Note: the PDK is modified. The flow below ran on ASAP7 with modified .lib files, in which the cells' delays, pin capacitances and power were randomly rescaled. The results are therefore not those of the original ASAP7. The other PDK files (.lef, .gds, wire RC) are unchanged.

--- config.mk ---
export PLATFORM = asap7
export DESIGN_NAME = pix_bitplane_tx
export DESIGN_NICKNAME = d
export VERILOG_FILES = /design/src/rtl/pix_bitplane_tx.sv
export SDC_FILE = /design/constraint.sdc
export NUM_CORES = 1
export LEC_CHECK = 0
export ABC_AREA = 0
export BUFFER_PORTS_ARGS = -buffer_cell BUFx2_ASAP7_75t_R
export CORE_MARGIN = 1.5
export CORE_UTILIZATION = 55
export CORNER = TC
export CTS_CLUSTER_DIAMETER = 10
export DETAILED_ROUTE_END_ITERATION = 10
export MAX_ROUTING_LAYER = M5
export PLACE_DENSITY = 0.92
export SYNTH_ARGS = -nofsm -noshare
export SYNTH_HDL_FRONTEND = slang
export SYNTH_SLANG_ARGS = --single-unit
export TC_NLDM_LIB_FILES = /design/modified/asap7sc7p5t_AO_RVT_TT_nldm_211120.lib /design/modified/asap7sc7p5t_INVBUF_RVT_TT_nldm_220122.lib /design/modified/asap7sc7p5t_OA_RVT_TT_nldm_211120.lib /design/modified/asap7sc7p5t_SIMPLE_RVT_TT_nldm_211120.lib /design/modified/asap7sc7p5t_SEQ_RVT_TT_nldm_220123.lib
--- constraint.sdc ---
# times in ps, capacitances in fF
create_clock -name sys_clk -period 1059 [get_ports sys_clk]
set_clock_uncertainty 15 [all_clocks]
set_input_delay 211.8 -clock sys_clk [delete_from_list [all_inputs] [get_ports sys_clk]]
set_output_delay 211.8 -clock sys_clk [all_outputs]
set_load 5 [all_outputs]
--- src/rtl/pix_bitplane_tx.sv ---
// rtl/pix_bitplane_tx.sv - streams a square picture as LSB-first bit-plane beats
// Each pixel is fetched from memory and sent as 8 replicated-bit words with idle gaps and ready handshake.
module pix_bitplane_tx #(
    parameter int DW       = 128,
    parameter int AW       = 10,
    parameter int BEAT_GAP = 5
) (
    input  logic          sys_clk,
    input  logic          SYS_NRST,
    input  logic          START,
    input  logic [7:0]    PIC_SIZE,
    input  logic [AW-1:0] RADDR_START,
    output logic [AW-1:0] PIX_RADDR,
    output logic          PIX_REN,
    input  logic [7:0]    PIX_RDATA,
    output logic [DW-1:0] DATA,
    output logic          DATA_VLD,
    output logic          DATA_SOP,
    output logic          DATA_HSYNC,
    input  logic          WREADY,
    output logic          BUSY,
    output logic          DONE,
    output logic          ERR
);

    localparam int GW = (BEAT_GAP > 1) ? $clog2(BEAT_GAP) : 1;
    localparam logic [GW-1:0] GAP_LOAD = GW'((BEAT_GAP > 0) ? BEAT_GAP - 1 : 0);

    typedef enum logic [3:0] {
        IDLE, SOP, SOPGAP, RD, RDW, GAP, WAITRDY, BEAT, HSYNC, FIN
    } state_t;

    // With no gap configured the fetch goes straight to the ready wait.
    localparam state_t FETCH_NEXT = (BEAT_GAP == 0) ? WAITRDY : GAP;

    state_t        state;
    logic [7:0]    size;
    logic [7:0]    x;
    logic [7:0]    y;
    logic [2:0]    bit_idx;
    logic [7:0]    pix;
    logic [AW-1:0] row_addr;
    logic [GW-1:0] gap_cnt;
    logic          wrdy_q;

    logic [7:0]    last;
    logic [7:0]    x_nxt;
    logic [2:0]    bit_nxt;

    always_comb begin
        last    = size - 8'd1;
        x_nxt   = x + 8'd1;
        bit_nxt = bit_idx + 3'd1;
    end

    // row_addr tracks RADDR_START + y*size so no multiplier is needed.
    always_ff @(posedge sys_clk or posedge SYS_NRST) begin
        if (SYS_NRST) begin
            state      <= IDLE;
            size       <= '0;
            x          <= '0;
            y          <= '0;
            bit_idx    <= '0;
            pix        <= '0;
            row_addr   <= '0;
            gap_cnt    <= '0;
            wrdy_q     <= 1'b0;
            PIX_RADDR  <= '0;
            PIX_REN    <= 1'b0;
            DATA       <= '0;
            DATA_VLD   <= 1'b0;
            DATA_SOP   <= 1'b0;
            DATA_HSYNC <= 1'b0;
            BUSY       <= 1'b0;
            DONE       <= 1'b0;
            ERR        <= 1'b0;
        end else begin
            DATA_SOP   <= 1'b0;
            DATA_HSYNC <= 1'b0;
            DATA_VLD   <= 1'b0;
            PIX_REN    <= 1'b0;
            DONE       <= 1'b0;
            ERR        <= 1'b0;
            wrdy_q     <= WREADY;
            case (state)
                IDLE: begin
                    if (START) begin
                        if (PIC_SIZE >= 8'd3) begin
                            size     <= PIC_SIZE;
                            row_addr <= RADDR_START;
                            x        <= '0;
                            y        <= '0;
                            bit_idx  <= '0;
                            BUSY     <= 1'b1;
                            DATA_SOP <= 1'b1;
                            state    <= SOP;
                        end else begin
                            ERR <= 1'b1;
                        end
                    end
                end
                SOP: begin
                    if (BEAT_GAP == 0) begin
                        PIX_REN   <= 1'b1;
                        PIX_RADDR <= row_addr;
                        state     <= RD;
                    end else begin
                        gap_cnt <= GAP_LOAD;
                        state   <= SOPGAP;
                    end
                end
                SOPGAP: begin
                    if (gap_cnt == '0) begin
                        PIX_REN   <= 1'b1;
                        PIX_RADDR <= row_addr;
                        state     <= RD;
                    end else begin
                        gap_cnt <= gap_cnt - 1'b1;
                    end
                end
                RD: state <= RDW;
                RDW: begin
                    pix     <= PIX_RDATA;
                    DATA    <= {DW{PIX_RDATA[bit_idx]}};
                    gap_cnt <= GAP_LOAD;
                    state   <= FETCH_NEXT;
                end
                GAP: begin
                    if (gap_cnt == '0) state <= WAITRDY;
                    else gap_cnt <= gap_cnt - 1'b1;
                end
                WAITRDY: begin
                    if (wrdy_q) begin
                        DATA_VLD <= 1'b1;
                        state    <= BEAT;
                    end
                end
                BEAT: begin
                    if (bit_idx != 3'd7) begin
                        bit_idx <= bit_nxt;
                        DATA    <= {DW{pix[bit_nxt]}};
                        gap_cnt <= GAP_LOAD;
                        state   <= FETCH_NEXT;
                    end else begin
                        bit_idx <= '0;
                        if (x == last) begin
                            DATA_HSYNC <= 1'b1;
                            state      <= HSYNC;
                        end else begin
                            x         <= x_nxt;
                            PIX_REN   <= 1'b1;
                            PIX_RADDR <= row_addr + AW'(x_nxt);
                            state     <= RD;
                        end
                    end
                end
                HSYNC: begin
                    if (y == last) begin
                        DONE  <= 1'b1;
                        state <= FIN;
                    end else begin
                        x         <= '0;
                        y         <= y + 8'd1;
                        row_addr  <= row_addr + AW'(size);
                        PIX_REN   <= 1'b1;
                        PIX_RADDR <= row_addr + AW'(size);
                        state     <= RD;
                    end
                end
                FIN: begin
                    BUSY  <= 1'b0;
                    state <= IDLE;
                end
                default: state <= IDLE;
            endcase
        end
    end

endmodule

--- asap7_excerpts/config.mk ---
# From asap7/config.mk (excerpt)
# The design's config.mk overrides what is set with ?=.
export DONT_USE_CELLS          = *x1p*_ASAP7* *xp*_ASAP7*
export DONT_USE_CELLS          += SDF* ICG*
export PLACE_DENSITY ?= 0.60
export MIN_ROUTING_LAYER       ?= M2
export MIN_CLK_ROUTING_LAYER   ?= M4
export MAX_ROUTING_LAYER       ?= M7
--- asap7_excerpts/tech.lef ---
# From asap7/lef/asap7_tech_1x_201209.lef (excerpt)
LAYER M1
  TYPE ROUTING ;
  DIRECTION VERTICAL ;
  PITCH 0.036 ;
  WIDTH 0.018 ;
END M1
LAYER M2
  TYPE ROUTING ;
  DIRECTION HORIZONTAL ;
  WIDTH 0.018 ;
  PITCH 0.045 0.036 ;
END M2
LAYER M3
  TYPE ROUTING ;
  DIRECTION VERTICAL ;
  PITCH 0.036 ;
  WIDTH 0.018 ;
END M3
LAYER M4
  TYPE ROUTING ;
  DIRECTION HORIZONTAL ;
  PITCH 0.048 ;
  WIDTH 0.024 ;
END M4
LAYER M5
  TYPE ROUTING ;
  DIRECTION VERTICAL ;
  PITCH 0.048 ;
  WIDTH 0.024 ;
END M5
LAYER M6
  TYPE ROUTING ;
  DIRECTION HORIZONTAL ;
  PITCH 0.064 ;
  WIDTH 0.032 ;
END M6
LAYER M7
  TYPE ROUTING ;
  DIRECTION VERTICAL ;
  PITCH 0.064 ;
  WIDTH 0.032 ;
  TYPE ROUTING ;
  DIRECTION VERTICAL ;
END M7
# From asap7/lef/asap7sc7p5t_28_R_1x_220121a.lef (excerpt)
SITE asap7sc7p5t
  CLASS CORE ;
  SIZE 0.054 BY 0.270 ;
END asap7sc7p5t
--- asap7_excerpts/setRC.tcl ---
# From asap7/setRC.tcl (excerpt)
# kohm/um and fF/um, for estimates until the routed wires are extracted.
set_layer_rc -layer M2 -resistance 4.62311E-02 -capacitance 1.84542E-01
set_layer_rc -layer M3 -resistance 3.63251E-02 -capacitance 1.53955E-01
set_layer_rc -layer M4 -resistance 2.03083E-02 -capacitance 1.89434E-01
set_layer_rc -layer M5 -resistance 1.93005E-02 -capacitance 1.71593E-01
set_layer_rc -layer M6 -resistance 1.18619E-02 -capacitance 1.76146E-01
set_layer_rc -layer M7 -resistance 1.25311E-02 -capacitance 1.47030E-01
set_wire_rc -signal -resistance 3.23151E-02 -capacitance 1.73323E-01
set_wire_rc -clock -resistance 5.13971E-02 -capacitance 1.44549E-01
--- asap7_excerpts/modified/cells.lib ---
/* modified .lib: these are not the original PDK's values */
/* An excerpt, not the whole library; the values are the modified ones that the flow read. It holds,
   for a selection of cell families, the type with the most total area after synthesis of run 1.
   Some cells of the worst setup path after layout of run 1 are included. Some of that path's arcs
   have their delay table, with only the index points near the path's slews and loads. Further
   tables are examples, with their first few index points only. Units and nominal conditions, the
   same in each file, are given once. Other cells, attributes and tables are omitted. */
/* /design/modified/asap7sc7p5t_AO_RVT_TT_nldm_211120.lib (modified) */
library (asap7sc7p5t_AO_RVT_TT_nldm_211120) {
  delay_model : table_lookup;
  capacitive_load_unit (1,ff);
  leakage_power_unit : "1pW";
  time_unit : "1ps";
  voltage_unit : "1V";
  nom_voltage : 0.7;
  lu_table_template (delay_template_7x7_x1) {
    variable_1 : input_net_transition;
    variable_2 : total_output_net_capacitance;
  }
  cell (AO21x1_ASAP7_75t_R) {
    area : 0.08748;
    leakage_power () {
      value : 148.026;
    }
    pin (Y) {
      direction : output;
      function : "(A1 * A2) + (B)";
      timing () {
        related_pin : "A2";
        timing_sense : positive_unate;
        timing_type : combinational;
        cell_fall (delay_template_7x7_x1) {
          index_1 ("40, 80");
          index_2 ("1.44, 2.88");
          values ( \
            "23.2487, 27.2441", \
            "28.4022, 32.4512" \
          );
        }
      }
    }
    pin (A1) {
      direction : input;
      capacitance : 0.533784;
      rise_capacitance : 0.533784;
      fall_capacitance : 0.52558;
    }
    pin (A2) {
      direction : input;
      capacitance : 0.547219;
      rise_capacitance : 0.547219;
      fall_capacitance : 0.546826;
    }
    pin (B) {
      direction : input;
      capacitance : 0.547908;
      rise_capacitance : 0.54193;
      fall_capacitance : 0.547908;
    }
  }
}
/* /design/modified/asap7sc7p5t_INVBUF_RVT_TT_nldm_220122.lib (modified) */
library (asap7sc7p5t_INVBUF_RVT_TT_nldm_211120) {
  lu_table_template (delay_template_7x7_x1) {
    variable_1 : input_net_transition;
    variable_2 : total_output_net_capacitance;
  }
  power_lut_template (power_template_7x7_x1) {
    variable_1 : input_transition_time;
    variable_2 : total_output_net_capacitance;
  }
  cell (BUFx2_ASAP7_75t_R) {
    area : 0.0729;
    leakage_power () {
      value : 201.91;
    }
    pin (Y) {
      direction : output;
      function : "A";
      timing () {
        related_pin : "A";
        timing_sense : positive_unate;
        timing_type : combinational;
        cell_fall (delay_template_7x7_x1) {
          index_1 ("5, 10");
          index_2 ("1.44, 2.88, 5.76");
          values ( \
            "15.1446, 17.6445, 21.96", \
            "16.5265, 19.0443, 23.3602" \
          );
        }
      }
      internal_power () {
        related_pin : "A";
        rise_power (power_template_7x7_x1) {
          index_1 ("5, 10, 20");
          index_2 ("1.44, 2.88, 5.76");
          values ( \
            "0.184221, 0.19303, 0.200986", \
            "0.180357, 0.188435, 0.197444", \
            "0.172315, 0.177472, 0.183256" \
          );
        }
      }
    }
    pin (A) {
      direction : input;
      capacitance : 0.518251;
      rise_capacitance : 0.518251;
      fall_capacitance : 0.518203;
    }
  }
  cell (INVx1_ASAP7_75t_R) {
    area : 0.04374;
    leakage_power () {
      value : 89.5279;
    }
    pin (Y) {
      direction : output;
      function : "!A";
      timing () {
        related_pin : "A";
        timing_sense : negative_unate;
        timing_type : combinational;
        cell_fall (delay_template_7x7_x1) {
          index_1 ("160, 320");
          index_2 ("5.76, 11.52, 23.04");
          values ( \
            "43.9725, 63.5691, 92.7988", \
            "58.8765, 86.0278, 125.875" \
          );
        }
      }
    }
    pin (A) {
      direction : input;
      capacitance : 0.51454;
      rise_capacitance : 0.51454;
      fall_capacitance : 0.514307;
    }
  }
}
/* /design/modified/asap7sc7p5t_OA_RVT_TT_nldm_211120.lib (modified) */
library (asap7sc7p5t_OA_RVT_TT_nldm_211120) {
  lu_table_template (delay_template_7x7_x1) {
    variable_1 : input_net_transition;
    variable_2 : total_output_net_capacitance;
  }
  cell (OA21x2_ASAP7_75t_R) {
    area : 0.10206;
    leakage_power () {
      value : 181.378;
    }
    pin (Y) {
      direction : output;
      function : "(A1 * B) + (A2 * B)";
      timing () {
        related_pin : "A1";
        timing_sense : positive_unate;
        timing_type : combinational;
        cell_rise (delay_template_7x7_x1) {
          index_1 ("5, 10");
          index_2 ("1.44, 2.88, 5.76");
          values ( \
            "24.1901, 28.4196, 35.7605", \
            "25.9343, 30.1609, 37.4928" \
          );
        }
      }
    }
    pin (A1) {
      direction : input;
      capacitance : 0.521403;
      rise_capacitance : 0.514316;
      fall_capacitance : 0.521403;
    }
    pin (A2) {
      direction : input;
      capacitance : 0.549798;
      rise_capacitance : 0.548889;
      fall_capacitance : 0.549798;
    }
    pin (B) {
      direction : input;
      capacitance : 0.538295;
      rise_capacitance : 0.538295;
      fall_capacitance : 0.531204;
    }
  }
}
/* /design/modified/asap7sc7p5t_SIMPLE_RVT_TT_nldm_211120.lib (modified) */
library (asap7sc7p5t_SIMPLE_RVT_TT_nldm_211120) {
  lu_table_template (delay_template_7x7_x1) {
    variable_1 : input_net_transition;
    variable_2 : total_output_net_capacitance;
  }
  power_lut_template (power_template_7x7_x1) {
    variable_1 : input_transition_time;
    variable_2 : total_output_net_capacitance;
  }
  cell (AND2x2_ASAP7_75t_R) {
    area : 0.08748;
    leakage_power () {
      value : 275.606;
    }
    pin (Y) {
      direction : output;
      function : "(A * B)";
      timing () {
        related_pin : "B";
        timing_sense : positive_unate;
        timing_type : combinational;
        cell_fall (delay_template_7x7_x1) {
          index_1 ("10, 20");
          index_2 ("5.76, 11.52");
          values ( \
            "24.4478, 32.6038", \
            "27.5297, 35.6467" \
          );
        }
      }
    }
    pin (A) {
      direction : input;
      capacitance : 0.410827;
      rise_capacitance : 0.410827;
      fall_capacitance : 0.399588;
    }
    pin (B) {
      direction : input;
      capacitance : 0.447374;
      rise_capacitance : 0.447121;
      fall_capacitance : 0.447374;
    }
  }
  cell (MAJx2_ASAP7_75t_R) {
    area : 0.13122;
    leakage_power () {
      value : 220.238;
    }
    pin (Y) {
      direction : output;
      function : "(A * B) + (A * C) + (B * C)";
      timing () {
        related_pin : "A";
        timing_sense : positive_unate;
        timing_type : combinational;
        cell_rise (delay_template_7x7_x1) {
          index_1 ("5, 10");
          index_2 ("1.44, 2.88");
          values ( \
            "18.0994, 21.3111", \
            "19.3314, 22.5367" \
          );
        }
      }
    }
    pin (A) {
      direction : input;
      capacitance : 0.597618;
      rise_capacitance : 0.597254;
      fall_capacitance : 0.597618;
    }
    pin (B) {
      direction : input;
      capacitance : 1.12771;
      rise_capacitance : 1.11877;
      fall_capacitance : 1.12771;
    }
    pin (C) {
      direction : input;
      capacitance : 0.95901;
      rise_capacitance : 0.95901;
      fall_capacitance : 0.958178;
    }
  }
  cell (NAND2x1_ASAP7_75t_R) {
    area : 0.08748;
    leakage_power () {
      value : 156.925;
    }
    pin (Y) {
      direction : output;
      function : "(!A) + (!B)";
    }
    pin (A) {
      direction : input;
      capacitance : 0.772343;
      rise_capacitance : 0.772343;
      fall_capacitance : 0.744097;
    }
    pin (B) {
      direction : input;
      capacitance : 0.772458;
      rise_capacitance : 0.771298;
      fall_capacitance : 0.772458;
    }
  }
  cell (NAND2x2_ASAP7_75t_R) {
    area : 0.1458;
    pin (Y) {
      direction : output;
      function : "(!A) + (!B)";
      timing () {
        related_pin : "A";
        timing_sense : negative_unate;
        timing_type : combinational;
        cell_rise (delay_template_7x7_x1) {
          index_1 ("10, 20");
          index_2 ("1.44, 2.88");
          values ( \
            "12.6016, 15.746", \
            "16.4284, 19.6245" \
          );
        }
      }
    }
    pin (A) {
      direction : input;
      capacitance : 1.4992;
      rise_capacitance : 1.4992;
      fall_capacitance : 1.44108;
    }
    pin (B) {
      direction : input;
      capacitance : 1.59083;
      rise_capacitance : 1.58975;
      fall_capacitance : 1.59083;
    }
  }
  cell (NOR2x1_ASAP7_75t_R) {
    area : 0.08748;
    leakage_power () {
      value : 133.762;
    }
    pin (Y) {
      direction : output;
      function : "(!A * !B)";
      timing () {
        related_pin : "A";
        timing_sense : negative_unate;
        timing_type : combinational;
        cell_rise (delay_template_7x7_x1) {
          index_1 ("5, 10");
          index_2 ("0.72, 1.44, 2.88");
          values ( \
            "10.2557, 13.356, 19.4637", \
            "11.9173, 15.042, 21.1814" \
          );
        }
      }
    }
    pin (A) {
      direction : input;
      capacitance : 0.75102;
      rise_capacitance : 0.722807;
      fall_capacitance : 0.75102;
    }
    pin (B) {
      direction : input;
      capacitance : 0.762885;
      rise_capacitance : 0.762885;
      fall_capacitance : 0.761033;
    }
  }
  cell (OR3x1_ASAP7_75t_R) {
    area : 0.08748;
    leakage_power () {
      value : 103.726;
    }
    pin (Y) {
      direction : output;
      function : "(A) + (B) + (C)";
      timing () {
        related_pin : "A";
        timing_sense : positive_unate;
        timing_type : combinational;
        cell_fall (delay_template_7x7_x1) {
          index_1 ("20, 40, 80");
          index_2 ("5.76, 11.52, 23.04");
          values ( \
            "54.907, 76.1615, 117.729", \
            "61.1113, 82.4012, 123.98", \
            "70.8889, 92.3529, 133.993" \
          );
        }
      }
    }
    pin (A) {
      direction : input;
      capacitance : 0.485037;
      rise_capacitance : 0.485037;
      fall_capacitance : 0.483318;
    }
    pin (B) {
      direction : input;
      capacitance : 0.453511;
      rise_capacitance : 0.444229;
      fall_capacitance : 0.453511;
    }
    pin (C) {
      direction : input;
      capacitance : 0.453745;
      rise_capacitance : 0.443598;
      fall_capacitance : 0.453745;
    }
  }
  cell (TIEHIx1_ASAP7_75t_R) {
    area : 0.04374;
    leakage_power () {
      value : 1.12235;
    }
    pin (H) {
      direction : output;
      function : "1";
    }
  }
  cell (XNOR2x2_ASAP7_75t_R) {
    area : 0.16038;
    leakage_power () {
      value : 279.114;
    }
    pin (Y) {
      direction : output;
      function : "(A * B) + (!A * !B)";
      timing () {
        related_pin : "A";
        timing_sense : positive_unate;
        timing_type : combinational;
        when : "B";
        cell_rise (delay_template_7x7_x1) {
          index_1 ("5, 10");
          index_2 ("1.44, 2.88");
          values ( \
            "21.4503, 25.0704", \
            "22.5813, 26.2009" \
          );
        }
      }
      internal_power () {
        related_pin : "B";
        when : "!A";
        rise_power (power_template_7x7_x1) {
          index_1 ("5, 10, 20");
          index_2 ("1.44, 2.88, 5.76");
          values ( \
            "0.572938, 0.582109, 0.59112", \
            "0.568306, 0.577097, 0.585778", \
            "0.561485, 0.570276, 0.579451" \
          );
        }
      }
    }
    pin (A) {
      direction : input;
      capacitance : 0.885116;
      rise_capacitance : 0.881238;
      fall_capacitance : 0.885116;
    }
    pin (B) {
      direction : input;
      capacitance : 0.855717;
      rise_capacitance : 0.855717;
      fall_capacitance : 0.760551;
    }
  }
}
/* /design/modified/asap7sc7p5t_SEQ_RVT_TT_nldm_220123.lib (modified) */
library (asap7sc7p5t_SEQ_RVT_TT_nldm_220123) {
  lu_table_template (delay_template_7x7) {
    variable_1 : input_net_transition;
    variable_2 : total_output_net_capacitance;
  }
  power_lut_template (passive_power_template_7x1) {
    variable_1 : input_transition_time;
  }
  cell (DFFASRHQNx1_ASAP7_75t_R) {
    area : 0.37908;
    leakage_power () {
      value : 496.315;
    }
    pin (QN) {
      direction : output;
      function : "IQN";
      timing () {
        related_pin : "CLK";
        timing_sense : non_unate;
        timing_type : rising_edge;
        cell_rise (delay_template_7x7) {
          index_1 ("5, 10");
          index_2 ("0.72, 1.44, 2.88");
          values ( \
            "66.6718, 73.4144, 84.5021", \
            "68.9139, 75.6543, 86.7495" \
          );
        }
      }
    }
    pin (CLK) {
      direction : input;
      capacitance : 0.41198;
      rise_capacitance : 0.41198;
      fall_capacitance : 0.410375;
      internal_power () {
        when : "(!D * !RESETN * !SETN * !QN)";
        rise_power (passive_power_template_7x1) {
          index_1 ("5, 10");
          values ( \
            "0.365809, 0.361828" \
          );
        }
      }
    }
    pin (D) {
      direction : input;
      capacitance : 0.499894;
      rise_capacitance : 0.499894;
      fall_capacitance : 0.497292;
    }
    pin (RESETN) {
      direction : input;
      capacitance : 0.658413;
      rise_capacitance : 0.658413;
      fall_capacitance : 0.656218;
    }
    pin (SETN) {
      direction : input;
      capacitance : 0.960711;
      rise_capacitance : 0.958744;
      fall_capacitance : 0.960711;
    }
    ff (IQN,IQNN) {
      clear : "!SETN";
      clocked_on : "CLK";
      next_state : "!D";
      preset : "!RESETN";
    }
  }
}
Results with the modified .lib:
Word level (Yosys, flattened, before mapping)
Index checks and enable logic that the tools add are counted.
Cells by class
  add/subtract/negate cells: 7
  eq/ne operators: 22
  order comparisons: 3
  muxes and demuxes: 59
  reduce and logical (&&, ||, !) cells: 20
Operators by type and width (count)
  one-hot mux 128 bit (2 select lines): 1
  2-to-1 mux 128 bit: 1
  2-to-1 mux 10 bit: 6
  2-to-1 mux 8 bit: 6
  one-hot mux 4 bit (9 select lines): 1
  2-to-1 mux 4 bit: 8
  one-hot mux 10 bit (3 select lines): 1
  one-hot mux 8 bit (3 select lines): 1
  2-to-1 mux 1 bit: 21
  adder 10 x 8 -> 10 bit: 2
  != test 2 bit, second input constant: 10
  one-hot mux 10 bit (2 select lines): 1
  adder 8 x 1 -> 8 bit, second input constant: 2
  equality test 4 x 3 -> 1 bit, second input constant: 4
  equality test 8 bit: 2
  one-hot mux 8 bit (2 select lines): 1
  2-to-1 mux 3 bit: 5
  AND reduction 3 bit: 4
  AND reduction 5 bit: 2
  one-hot mux 3 bit (3 select lines): 1
  nonzero test 3 bit: 3
  equality test 4 x 2 -> 1 bit, second input constant: 2
  equality test 4 bit, second input constant: 2
  >= comparator 8 x 2 -> 1 bit, second input constant: 1
  other kinds (17): 23
Word-level totals
  bits of input ports: 30
  bits in registers: 198

Logic depth before layout (Yosys ltp)
Gate-level depths: netlist of run 1.
  depth in word-level cells: 5
  gate-level depth with buffers: 16
  depth with buffers taken out: 15

Worst setup path after synthesis of run 1
OpenSTA, ideal clock, no wires.
  path kind: flip-flop to output port
  from: register DATA[126] (netlist name)
  to: output DATA[100]
  arrival time: 327.2 ps
  cell stages (with the launch flop): 3
  slack: 505.0 ps
  data required time: 832.2 ps
  path through: DFFASRHQNx1 > INVx1 > BUFx2
RTL lines
  to (decl): RTL line 16  | output logic [DW-1:0] DATA,

Worst setup path in the final report of run 1
  from: input PIC_SIZE[6]
  to: register x[1]
On the way
  longest elaborated chain between the ends: 3
RTL lines
  from (decl): RTL line 11  | input logic [7:0] PIC_SIZE,
  >= comparator 8 x 2 -> 1 bit: RTL line 88  | if (PIC_SIZE >= 8'd3) begin
  != test 2 bit (no source line)
  AND reduction 6 bit (no source line)
  to (signal assigned): RTL line 150  | x <= x_nxt;
  to (decl): RTL line 38  | logic [7:0] x;
Every way passes these cells.
A chain may end at the register's enable or synchronous reset.

The excerpt's cells in the synthesized netlist of run 1
Cells by type
  DFFASRHQNx1: count 71, area of all instances 26.915 um^2
  BUFx2: count 153, area of all instances 11.154 um^2
  XNOR2x2: count 33, area of all instances 5.293 um^2
  AO21x1: count 44, area of all instances 3.849 um^2
  OA21x2: count 37, area of all instances 3.776 um^2
  INVx1: count 72, area of all instances 3.149 um^2
  AND2x2: count 33, area of all instances 2.887 um^2
  NAND2x1: count 32, area of all instances 2.799 um^2
  NOR2x1: count 28, area of all instances 2.449 um^2
  OR3x1: count 28, area of all instances 2.449 um^2
  MAJx2: count 8, area of all instances 1.050 um^2
  NAND2x2: count 2, area of all instances 0.292 um^2
  TIEHIx1: count 1, area of all instances 0.044 um^2
  other types (36): count 184, area of all instances 22.803 um^2
  all cells: count 726, area of all instances 88.909 um^2

Cell delays on the worst setup path of the routed design of run 1
Extracted parasitics: loads include the wires, and delays are computed at the effective capacitance, not at the whole load.
Launch
  path kind: input port to flip-flop
  input arrival: 211.8 ps
Arcs
  BUFx2: pins A -> Y, edges fall -> fall, wire delay to the input 0.0 ps, input slew 0.1 ps, fanout 2, load capacitance 1.13 fF, cell delay 13.2 ps
  OR4x1: pins D -> Y, edges fall -> fall, wire delay to the input 0.1 ps, input slew 7.0 ps, fanout 1, load capacitance 0.67 fF, cell delay 40.8 ps
  OR4x1: pins D -> Y, edges fall -> fall, wire delay to the input 0.1 ps, input slew 14.9 ps, fanout 2, load capacitance 1.12 fF, cell delay 45.3 ps
  AND2x2: pins B -> Y, edges fall -> fall, wire delay to the input 0.1 ps, input slew 18.7 ps, fanout 10, load capacitance 6.97 fF, cell delay 28.6 ps
  NAND2x1: pins B -> Y, edges fall -> rise, wire delay to the input 0.7 ps, input slew 24.8 ps, fanout 23, load capacitance 16.19 fF, cell delay 80.1 ps
  INVx1: pins A -> Y, edges rise -> fall, wire delay to the input 1.9 ps, input slew 166.5 ps, fanout 11, load capacitance 8.10 fF, cell delay 52.2 ps
  OR3x1: pins A -> Y, edges fall -> fall, wire delay to the input 0.6 ps, input slew 66.0 ps, fanout 8, load capacitance 7.91 fF, cell delay 75.1 ps
  AO21x1: pins A2 -> Y, edges fall -> fall, wire delay to the input 0.4 ps, input slew 69.9 ps, fanout 1, load capacitance 1.62 fF, cell delay 27.5 ps
  NAND2x2: pins A -> Y, edges fall -> rise, wire delay to the input 0.2 ps, input slew 13.1 ps, fanout 1, load capacitance 0.63 fF, cell delay 12.0 ps
End of the path
  arrival time: 590.8 ps
  data required time: 1073.3 ps
  slack: 482.5 ps

Results with the modified .lib:
==> summary.md, run 1 <==
| Metric | Value |
|---|---|
| Outcome | finished clean |
| Final Net Count | ~850 |
| Layout cell share with drive strength beyond 1 | 0.425 |
| Mean post-synth cell area | roughly 0.12 µm² |
| Pre-Repair DR Iteration Count | 4 |
| Crit-path cells | BUFx2, OR4x1, OR4x1, AND2x2, NAND2x1, INVx1, OR3x1, AO21x1, NAND2x2 |
| Finished Layout Cells | around 900 |
| Post-Syn Area | ~89 µm² |
| Root Driver | BUFx4 |
| RSZ-0062 raised after global routing | false |
| Most used cell, CP | OR4x1 |
| DIE AREA | between 200 and 250 µm² |
| Clock latency on the worst-skew pair | roughly 52 ps |
| Clock sinks | 71 |
| Slowest CP cell | NAND2x1 |
| CTS tree | built |
| VDD IR-drop max | ~2.4 mV |
| Pwr per Cell Area | roughly 8900 mW/mm² |
| Initial DRC Count | around 250 |
| Initial Util | 0.564 |
| Number of setup buffers added after CTS | 0 |
| Largest net degree at the start of global routing | between 100 and 150 |
| Fin. Hold Viols | 0 |
| Layout Utilization | 0.615 |
| Critical Path AT | 591 ps |
| Slew @ Worst Pin | about 250 ps |
| Post-synth ARST share | 1.00 |
| #FFs+latches synth | 71 |
| Crit path launch type | primary input |
| FP Rows | 46 |
| Final WS setup | roughly 480 ps |
| CTS buffer count | 9 |
| Max Cap Viol | 0 |
| TNS Setup | 0 ps |
| Area Overhead vs Synth | 9.00% |
| Crit path largest cell delay | about 80 ps |
| GP Congestion | between 0.6 and 0.7 |
| Relative slew slack | 0.209 |
| Total gr overflow | 0 |
| Dpl ws | between 400 and 500 ps |
| Placed cell count | 899 |
| Synth cell types | 49 |
| Ys Warns | 1 |
| Die Y-Extent | 15.7 µm |
| Fmax | approximately 1700 MHz |
| Io pins | between 150 and 200 |
| Vias in the first global route | about 5900 |
| Post-DP HPWL | ~1.6 mm |
| Clock Path Buffers | 2 |
| Via Count | approximately 6700 |
| Cts hold-fix bufs | 0 |
| WS Path Type | primary input to register |
| Final hold slack | roughly 56 ps |
| # resized after CTS | 0 |
| M4 WL | 337 µm |
| Crit path max fanout | 23 |
| M3 WL | 883 µm |
| Fin crit period | about 580 ps |
| Cell count after synthesis | roughly 730 |
| Clock transition at the registers of the reported paths | 17 ps |
| GRT Resource Usage Total | 0.124 |
| CP Capture Type | register |
| Core box area | ~160 µm² |
| Max Slew Vio Count | 0 |
| Reg2reg setup slack | approximately 500 ps |
| Min-delay worst type | register to register |
| Antenna-violating nets left | 0 |
| Setup Viol. Count Final | 0 |
| Die X | between 15 and 20 µm |
| CP required | about 1100 ps |
| DR WL/cell | 2.18 µm |
| Routed WL | about 2 mm |
| H-tree Lvls | 3 |
| Top_reg_cell synth | DFFASRHQNx1 |
| Diode count | 0 |
| Seq/Total Area, Yosys | 0.303 |
| Port bufs | between 150 and 200 |
| M2 WL | 737 µm |
| Final worst path period share | 0.544 |
| Drt via density | 7.27 |
| # DRC | 0 |
| P_leak | roughly 100 nW |
| First-pass GRT wire length | roughly 3.1 mm |
-- cell usage after synthesis, types with 11 or more instances --
master         n  area [µm²]
OA21x2        37        3.78
INVx1         72        3.15
AND2x2        33        2.89
OR3x1         28        2.45
AO21x1        44        3.85
AND3x1        31        2.71
NAND2x1       32        2.80
XNOR2x2       33        5.29
DFFASRHQNx1   71        26.9
BUFx2        153        11.2
AO221x1       11        1.60
OR2x2         11       0.962
OR4x1         16        1.63
OAI21x1       18        2.10
NOR2x1        28        2.45
-- final cells by class --
class,count,area (µm²)
Fill cell,774,60.7
Multi-Input combinational cell,418,46.3
Sequential cell,71,26.9
Timing Repair Buffer,174,12.7
Inverter,73,3.25
Tie cell,71,3.11
Tap cell,92,2.68
Clock buffer,13,1.71
Clock inverter,3,0.248
-- flip-flops by register name (all words and copies together), names as in the netlist --
signal,count
PIX_RADDR,10
gap_cnt,3
PIX_REN,1
BUSY,1
DONE,1
x,8
ERR,1
state,4
y,8
wrdy_q,1
bit_idx,3
DATA_VLD,1
DATA_SOP,1
DATA_HSYNC,1
row_addr,10
pix,8
DATA,1
size,8
-- per-stage QoR --
stage	area (µm²)	total power [mW]
2_1_floorplan	92.0	0.769
3_3_place_gp	95.0	0.795
3_5_place_dp	95.0	0.803
4_1_cts	96.9	0.863
5_1_grt	96.9	0.889
6_report	96.9	0.862
-- cell usage in the layout, fill, tap and decap left out, types with 5 or more instances in the layout --
| cell | synthesis | final |
|---|---|---|
| AND2x2 | 33 | 33 |
| AND3x1 | 31 | 31 |
| AND4x1 | 7 | 7 |
| AO21x1 | 44 | 44 |
| AO221x1 | 11 | 11 |
| AOI211x1 | 5 | 5 |
| AOI21x1 | 7 | 7 |
| BUFx2 | 153 | 174 |
| BUFx4 | 0 | 9 |
| DFFASRHQNx1 | 71 | 71 |
| FAx1 | 5 | 5 |
| INVx1 | 72 | 70 |
| MAJx2 | 8 | 8 |
| NAND2x1 | 32 | 32 |
| NOR2x1 | 28 | 28 |
| NOR3x1 | 6 | 6 |
| OA211x2 | 9 | 9 |
| OA21x2 | 37 | 37 |
| OAI21x1 | 18 | 18 |
| OAI22x1 | 7 | 7 |
| OR2x2 | 11 | 11 |
| OR3x1 | 28 | 28 |
| OR4x1 | 16 | 16 |
| TIEHIx1 | 1 | 71 |
| XNOR2x2 | 33 | 33 |
| XOR2x2 | 9 | 9 |
-- path summary, 6_finish.rpt --
kind / depth (start not counted) / end / startpoint
hold reg to reg: 2 / DATA_VLD$_DFF_PP0_ / wrdy_q$_DFF_PP0_
hold / removal: 2 / DATA_VLD$_DFF_PP0_ / wrdy_q$_DFF_PP0_
setup reg to reg: 8 / x[1]$_DFFE_PP0P_ / state[0]$_DFFE_PP0P_
setup / recovery: 9 / x[1]$_DFFE_PP0P_ / PIC_SIZE[6]
min in group asynchronous: 2 / pix[7]$_DFFE_PP0P_ / SYS_NRST
max in group asynchronous: 2 / y[4]$_DFFE_PP0P_ / SYS_NRST
-- worst max-delay path, delay by kind of cell --
| kind | cells | cell delay, ps |
|---|---|---|
| buf+inv | 2 | 65 |
| simple gates | 6 | 282 |
| compound gates | 1 | 28 |
-- routing by layer --
layer | share of wire | track usage | vias up
M6 | 0 | - | 0
M2 | 0.37 | 0.234 | 3573
M3 | 0.44 | 0.178 | 623
M5 | 0.019 | 0.0235 | 0
M4 | 0.17 | 0.0329 | 38
M1 | - | - | 2422
M7 | 0 | - | -
-- cells by family after synthesis --
| kind of cell | after synthesis | share of synthesized area |
|---|---|---|
| buffers and inverters | 236 | 0.176 |
| XOR/XNOR | 43 | 0.0777 |
| AND/OR/NAND/NOR | 206 | 0.218 |
| adder cells (fa/ha/maj) | 13 | 0.0233 |
| flip-flops | 71 | 0.303 |
| AO/OA/AOI/OAI | 156 | 0.202 |
| other | 1 | 0.000492 |
-- where the power goes --
part           switching (mW)  internal [mW]
registers              0.0479          0.153
clock network          0.0270         0.0341
logic                   0.301          0.299
Power figures use the tool's default switching activity.
==> run 2: changes to the inputs <==
==> constraint.sdc (replaced) <==
# times in ps, capacitances in fF
create_clock -name sys_clk -period 540 [get_ports sys_clk]
set_clock_uncertainty 15 [all_clocks]
set_input_delay 108 -clock sys_clk [delete_from_list [all_inputs] [get_ports sys_clk]]
set_output_delay 108 -clock sys_clk [all_outputs]
set_load 5 [all_outputs]
Results with the modified .lib:
==> run 2 against run 1 <==
Power up 98%. Worst setup slack worse by 430 ps. Global-route usage down 0.18 points. Die area unchanged. Count of clock-buffer cells in the layout down 1. Combinational power up 110%. Via count down 0.92%. Final cell count up 2.3%. Core utilization up 1.1 points. Critical path type is now register to register. Critical endpoint is now PIX_RADDR[9]$_DFFE_PP0P_. First-iteration DRC count down 24%.
==> summary.md, run 2 (synthesis results as in run 1) <==
| Metric | Value |
|---|---|
| Outcome | finished clean |
| Final WS setup | 50.0 ps |
| Setup Viol. Count Final | 0 |
| Worst R2R End | PIX_RADDR[9]$_DFFE_PP0P_ |
| Final Net Count | between 800 and 900 |
| Layout cell share with drive strength beyond 1 | 0.438 |
| CP required | roughly 560 ps |
| Clock latency on the worst-skew pair | between 50 and 60 ps |
| H-tree Lvls | 3 |
| Cts hold-fix bufs | 0 |
| Area of the multi-input gates | 46.3 µm² |
| # resized after CTS | 0 |
| Routed WL | around 2.0 mm |
| Regs by FF count | PIX_RADDR: 10 flops, row_addr: 10 flops |
| Reg2reg start | size[0]$_DFFE_PP0P_ |
| Area Overhead vs Synth | 10.9% |
| Clock sinks | 71 |
| Commonest non-fill, non-tap cells in the layout | 174 x BUFx2, 71 x DFFASRHQNx1, 71 x TIEHIx1, 71 x INVx1, 44 x AO21x1 |
| P_leak | ~110 nW |
| Slew @ Worst Pin | between 200 and 250 ps |
| Dpl ws | between 60 and 70 ps |
| Setup crit start | size[0]$_DFFE_PP0P_ |
| Port bufs | around 170 |
| Total gr overflow | 0 |
| Reg2Reg Depth | 15 |
| CP Capture Type | register |
| Die X | around 16 µm |
| Vias in the first global route | between 5000 and 6000 |
| Io pins | 175 |
| Final hold slack | roughly 35 ps |
| Fin crit period | slightly below 500 ps |
| Fin. Hold Viols | 0 |
| FP Rows | 46 |
| Crit path to | PIX_RADDR[9]$_DFFE_PP0P_ |
| VDD IR-drop max | around 3.9 mV |
| TNS Setup | 0 ps |
| GRT Resource Usage Total | 0.123 |
| Via Count | around 6600 |
| RSZ-0062 raised after global routing | false |
| WS Path Type | register to register |
| Max Cap Viol | 0 |
| First-pass GRT wire length | 3.01 mm |
| Crit path max fanout | 11 |
| Die Y-Extent | around 16 µm |
| CTS tree | built |
| Number of setup buffers added after CTS | 0 |
| # DRC | 0 |
| Initial DRC Count | 185 |
| Clock Path Buffers | 2 |
| Diode count | 0 |
| Pwr per Cell Area | approximately 17000 mW/mm² |
| Relative slew slack | 0.224 |
| DIE AREA | ~250 µm² |
| Drt via density | between 7 and 8 |
| FILL cells | 778 |
| Finished Layout Cells | around 940 |
| Critical Path AT | a little over 500 ps |
| Register Area | around 27 µm² |
| Max Slew Vio Count | 0 |
| Core box area | between 150 and 200 µm² |
| Commonest non-fill, non-tap cell in the layout | BUFx2 |
| Post-DP HPWL | roughly 1.6 mm |
| Antenna-violating nets left | 0 |
| Clock transition at the registers of the reported paths | 19 ps |
| CTS buffer count | 9 |
| Initial Util | 0.564 |
| Root Driver | BUFx4 |
| Placed cell count | between 900 and 1000 |
| Fmax | between 2000 and 2500 MHz |
| Min-delay worst type | primary input to register |
| GP Congestion | 0.618 |
| DR WL/cell | between 2 and 2.5 µm |
| Crit path launch type | register |
| Pre-Repair DR Iteration Count | 6 |
| Reg2reg setup slack | between 50 and 60 ps |
| Largest net degree at the start of global routing | 130 |
| Final worst path period share | 0.907 |
==> run 2: changes by cell type in the layout (fill, tap and decap cells not counted), sizes merged <==
cell  delta
INV      +1
BUF     +20
==> run 2: report_power, final <==
group	total [mW]	internal, mW	switching [mW]
Clock	0.113	0.0600	0.0530
Sequential	0.355	0.299	0.0555
Combinational	1.24	0.604	0.634
Total	1.71	0.963	0.743
==> run 2: how the worst min path moves through the flow <==
stage | slack [ps] | cells past startpoint | end | start
CTS | 33 | 1 | wrdy_q$_DFF_PP0_ | WREADY
finish | 35 | 1 | wrdy_q$_DFF_PP0_ | WREADY
global placement | 56 | 2 | DATA_VLD$_DFF_PP0_ | wrdy_q$_DFF_PP0_
detailed placement | 56 | 2 | DATA_VLD$_DFF_PP0_ | wrdy_q$_DFF_PP0_
global route | 31 | 1 | wrdy_q$_DFF_PP0_ | WREADY
floorplan | 54 | 2 | DATA_VLD$_DFF_PP0_ | wrdy_q$_DFF_PP0_
==> run 2: metrics by stage <==
stage | util | instance area [µm²] | power [mW]
5_1_grt | 0.626 | 98.6 | 1.76
6_report | 0.626 | 98.6 | 1.71
4_1_cts | 0.626 | 98.6 | 1.71
3_3_place_gp | 0.614 | 96.8 | 1.58
2_1_floorplan | - | 92.0 | 1.51
3_5_place_dp | 0.614 | 96.8 | 1.60
==> run 2: worst max-delay path, cell delays in order, from the launching register on <==
cell	delay, ps
DFFASRHQNx1	115
NOR2x1	35
FAx1	22
INVx1	11
FAx1	23
MAJx2	25
MAJx2	21
MAJx2	20
MAJx2	18
INVx1	8
FAx1	33
NOR2x1	23
OR3x1	42
AOI21x1	10
OR3x1	19
OA22x2	24
==> run 2: per-layer routing <==
layer  vias to the layer above  part of all wire  wire length (µm)  global-route usage
M1                        2463                 -                 -                   -
M2                        3562              0.38               766               0.230
M3                         530              0.44               878               0.177
M4                          40              0.15               306              0.0289
M5                           0             0.022                44              0.0248
M6                           0                 0                 0                   -
M7                           -                 0                 0                   -
==> run 2: final cells by class <==
cell class	count	area share
Multi-Input combinational cell	418	0.470
Sequential cell	71	0.273
Tap cell	92	0.0272
Inverter	73	0.0330
Tie cell	71	0.0315
Clock inverter	4	0.00325
Timing Repair Buffer	195	0.147
Clock buffer	12	0.0152
==> run 3: changes to the inputs <==
--- a/config.mk
+++ b/config.mk
@@ -7,6 +7,7 @@
 export LEC_CHECK = 0
 export ABC_AREA = 0
 export BUFFER_PORTS_ARGS = -buffer_cell BUFx2_ASAP7_75t_R
+export CORE_ASPECT_RATIO = 0.9
 export CORE_MARGIN = 1.5
 export CORE_UTILIZATION = 55
 export CORNER = TC
Results with the modified .lib:
==> run 3 against run 2 <==
Final cell count down 0.75%. Critical path depth unchanged. Power down 0.66%. Via count up 2.0%. Non-clock buffer count down 3. Sequential share of layout area up 0.15 points. Sequential power up 1%. Worst setup slack worse by 2.0 ps. Cell area down 0.53%. Sequential cell count unchanged. Register-to-register slack worse by 2 ps. Die area about the same. Critical endpoint unchanged.
==> summary.md, run 3 (synthesis results as in run 1) <==
| Metric | Value |
|---|---|
| Clock sinks | 71 |
| Min-delay worst type | primary input to register |
| Via Count | 6729 |
| Cts hold-fix bufs | 0 |
| Regs by FF count | PIX_RADDR: 10 flops, row_addr: 10 flops |
| Diode count | 0 |
| Area Overhead vs Synth | 10.3% |
| Crit path max-delay family | adder cells |
| Crit-path cells | NOR2x1, FAx1, INVx1, FAx1, MAJx2, MAJx2, MAJx2, MAJx2, INVx1, FAx1, NOR2x1, OR3x1, AOI21x1, OR3x1, OA22x2 |
| Area of the multi-input gates | between 40 and 50 µm² |
| RSZ-0062 raised after global routing | false |
| DR WL/cell | approximately 2.2 µm |
| FILL cells | about 770 |
| Die Y-Extent | about 15 µm |
| Io pins | roughly 180 |
| # DRC | 0 |
| Largest net degree at the start of global routing | 130 |
| Fin. Hold Viols | 0 |
| Drt via density | slightly above 7 |
| Slew @ Worst Pin | roughly 240 ps |
| Max Cap Viol | 0 |
| Finished Layout Cells | 929 |
| Fin crit period | just under 500 ps |
| P_leak | approximately 110 nW |
| Routed WL | approximately 2.0 mm |
| CP required | about 560 ps |
| CP Capture Type | register |
| # resized after CTS | 0 |
| Port bufs | about 170 |
| Reg2Reg Depth | 15 |
| Outcome | finished clean |
| TNS Setup | 0 ps |
| Clock Path Buffers | 2 |
| Initial DRC Count | about 160 |
| Antenna-violating nets left | 0 |
| Layout cell share with drive strength beyond 1 | 0.436 |
| Root Driver | BUFx4 |
| Clock transition at the registers of the reported paths | ~18 ps |
| Worst Hold Path Cells | 1 |
| Crit path launch type | register |
| Core box area | roughly 160 µm² |
| Max Slew Vio Count | 0 |
| Relative slew slack | 0.238 |
| Final Net Count | approximately 870 |
| Setup Viol. Count Final | 0 |
| FP Rows | 44 |
| Placed cell count | just over 900 |
| Critical Path AT | just over 500 ps |
| Clock latency on the worst-skew pair | between 50 and 60 ps |
| H-tree Lvls | 3 |
| Buf+Inv Stages, Crit Path | 2 |
| Most used cell, CP | MAJx2 |
| Register Area | 26.9 µm² |
| Total gr overflow | 0 |
| Critical Path Stages | 15 |
| First-pass GRT wire length | around 3.0 mm |
| Pwr per Cell Area | approximately 17000 mW/mm² |
| VDD IR-drop max | a little under 5 mV |
| Initial Util | 0.561 |
| WS Path Type | register to register |
| Crit path max fanout | 11 |
| Post-DP HPWL | roughly 1.6 mm |
| CTS buffer count | 9 |
| Crit path largest cell delay | between 100 and 150 ps |
| Die X | 16.4 µm |
| Vias in the first global route | 5804 |
| CTS tree | built |
| Slowest CP cell | DFFASRHQNx1 |
| DIE AREA | ~250 µm² |
| Fmax | around 2000 MHz |
| Pre-Repair DR Iteration Count | 4 |
| Commonest non-fill, non-tap cell in the layout | BUFx2 |
| GRT Resource Usage Total | 0.126 |
| Commonest non-fill, non-tap cells in the layout | 174 x BUFx2, 71 x DFFASRHQNx1, 71 x TIEHIx1, 71 x INVx1, 44 x AO21x1 |
| GP Congestion | about 0.66 |
| Number of setup buffers added after CTS | 0 |
| Final worst path period share | 0.911 |
run 3: power breakdown:
part | switching (mW) | internal, mW
combinational | 0.630 | 0.601
clock | 0.0528 | 0.0525
sequential | 0.0595 | 0.299
run 3: path summary, 6_finish.rpt:
check                      slack [ps]                 from                        to
hold reg to reg                    56     wrdy_q$_DFF_PP0_        DATA_VLD$_DFF_PP0_
hold / removal                     34               WREADY          wrdy_q$_DFF_PP0_
setup reg to reg                   48  size[0]$_DFFE_PP0P_  PIX_RADDR[9]$_DFFE_PP0P_
max in group asynchronous         393             SYS_NRST       size[0]$_DFFE_PP0P_
min in group asynchronous          55             SYS_NRST        DATA_VLD$_DFF_PP0_
setup / recovery                   48  size[0]$_DFFE_PP0P_  PIX_RADDR[9]$_DFFE_PP0P_
run 3: worst register-to-register path: stages, from the launching register on:
cell         delay, ps
DFFASRHQNx1        114
NOR2x1              37
FAx1                25
INVx1               12
FAx1                24
MAJx2               25
MAJx2               22
MAJx2               20
MAJx2               19
INVx1                7
FAx1                31
NOR2x1              22
OR3x1               42
AOI21x1             11
OR3x1               20
OA22x2              25
run 3: metrics by stage:
step                power, mW  setup slack [ps]  hold WS (ps)   util  cell area [µm²]
floorplan                1.51              89.8          53.6      -             92.0
CTS                      1.69              50.4          33.0  0.619             98.1
detailed placement       1.59              58.5          57.1  0.608             96.4
global placement         1.58              65.7          56.3  0.608             96.4
finish                   1.69              48.0          34.3  0.619             98.1
global route             1.74              29.5          31.1  0.619             98.1
run 3: area by class of cell:
cell class,count,share of cell area
repair buffers,192,0.145
flip-flops and latches,71,0.274
well taps,88,0.0262
tie cells,71,0.0317
clock buffers,11,0.0132
inverters,73,0.0331
clock inverters,5,0.00386
multi-input cells,418,0.472
run 3: layer usage:
layer / vias to the layer above / GRT usage / routed length (µm)
M7: - / - / 0
M6: 0 / - / 0
M5: 0 / 0.0479 / 135
M4: 118 / 0.0276 / 303
M3: 602 / 0.176 / 931
M2: 3552 / 0.227 / 666
M1: 2457 / - / -
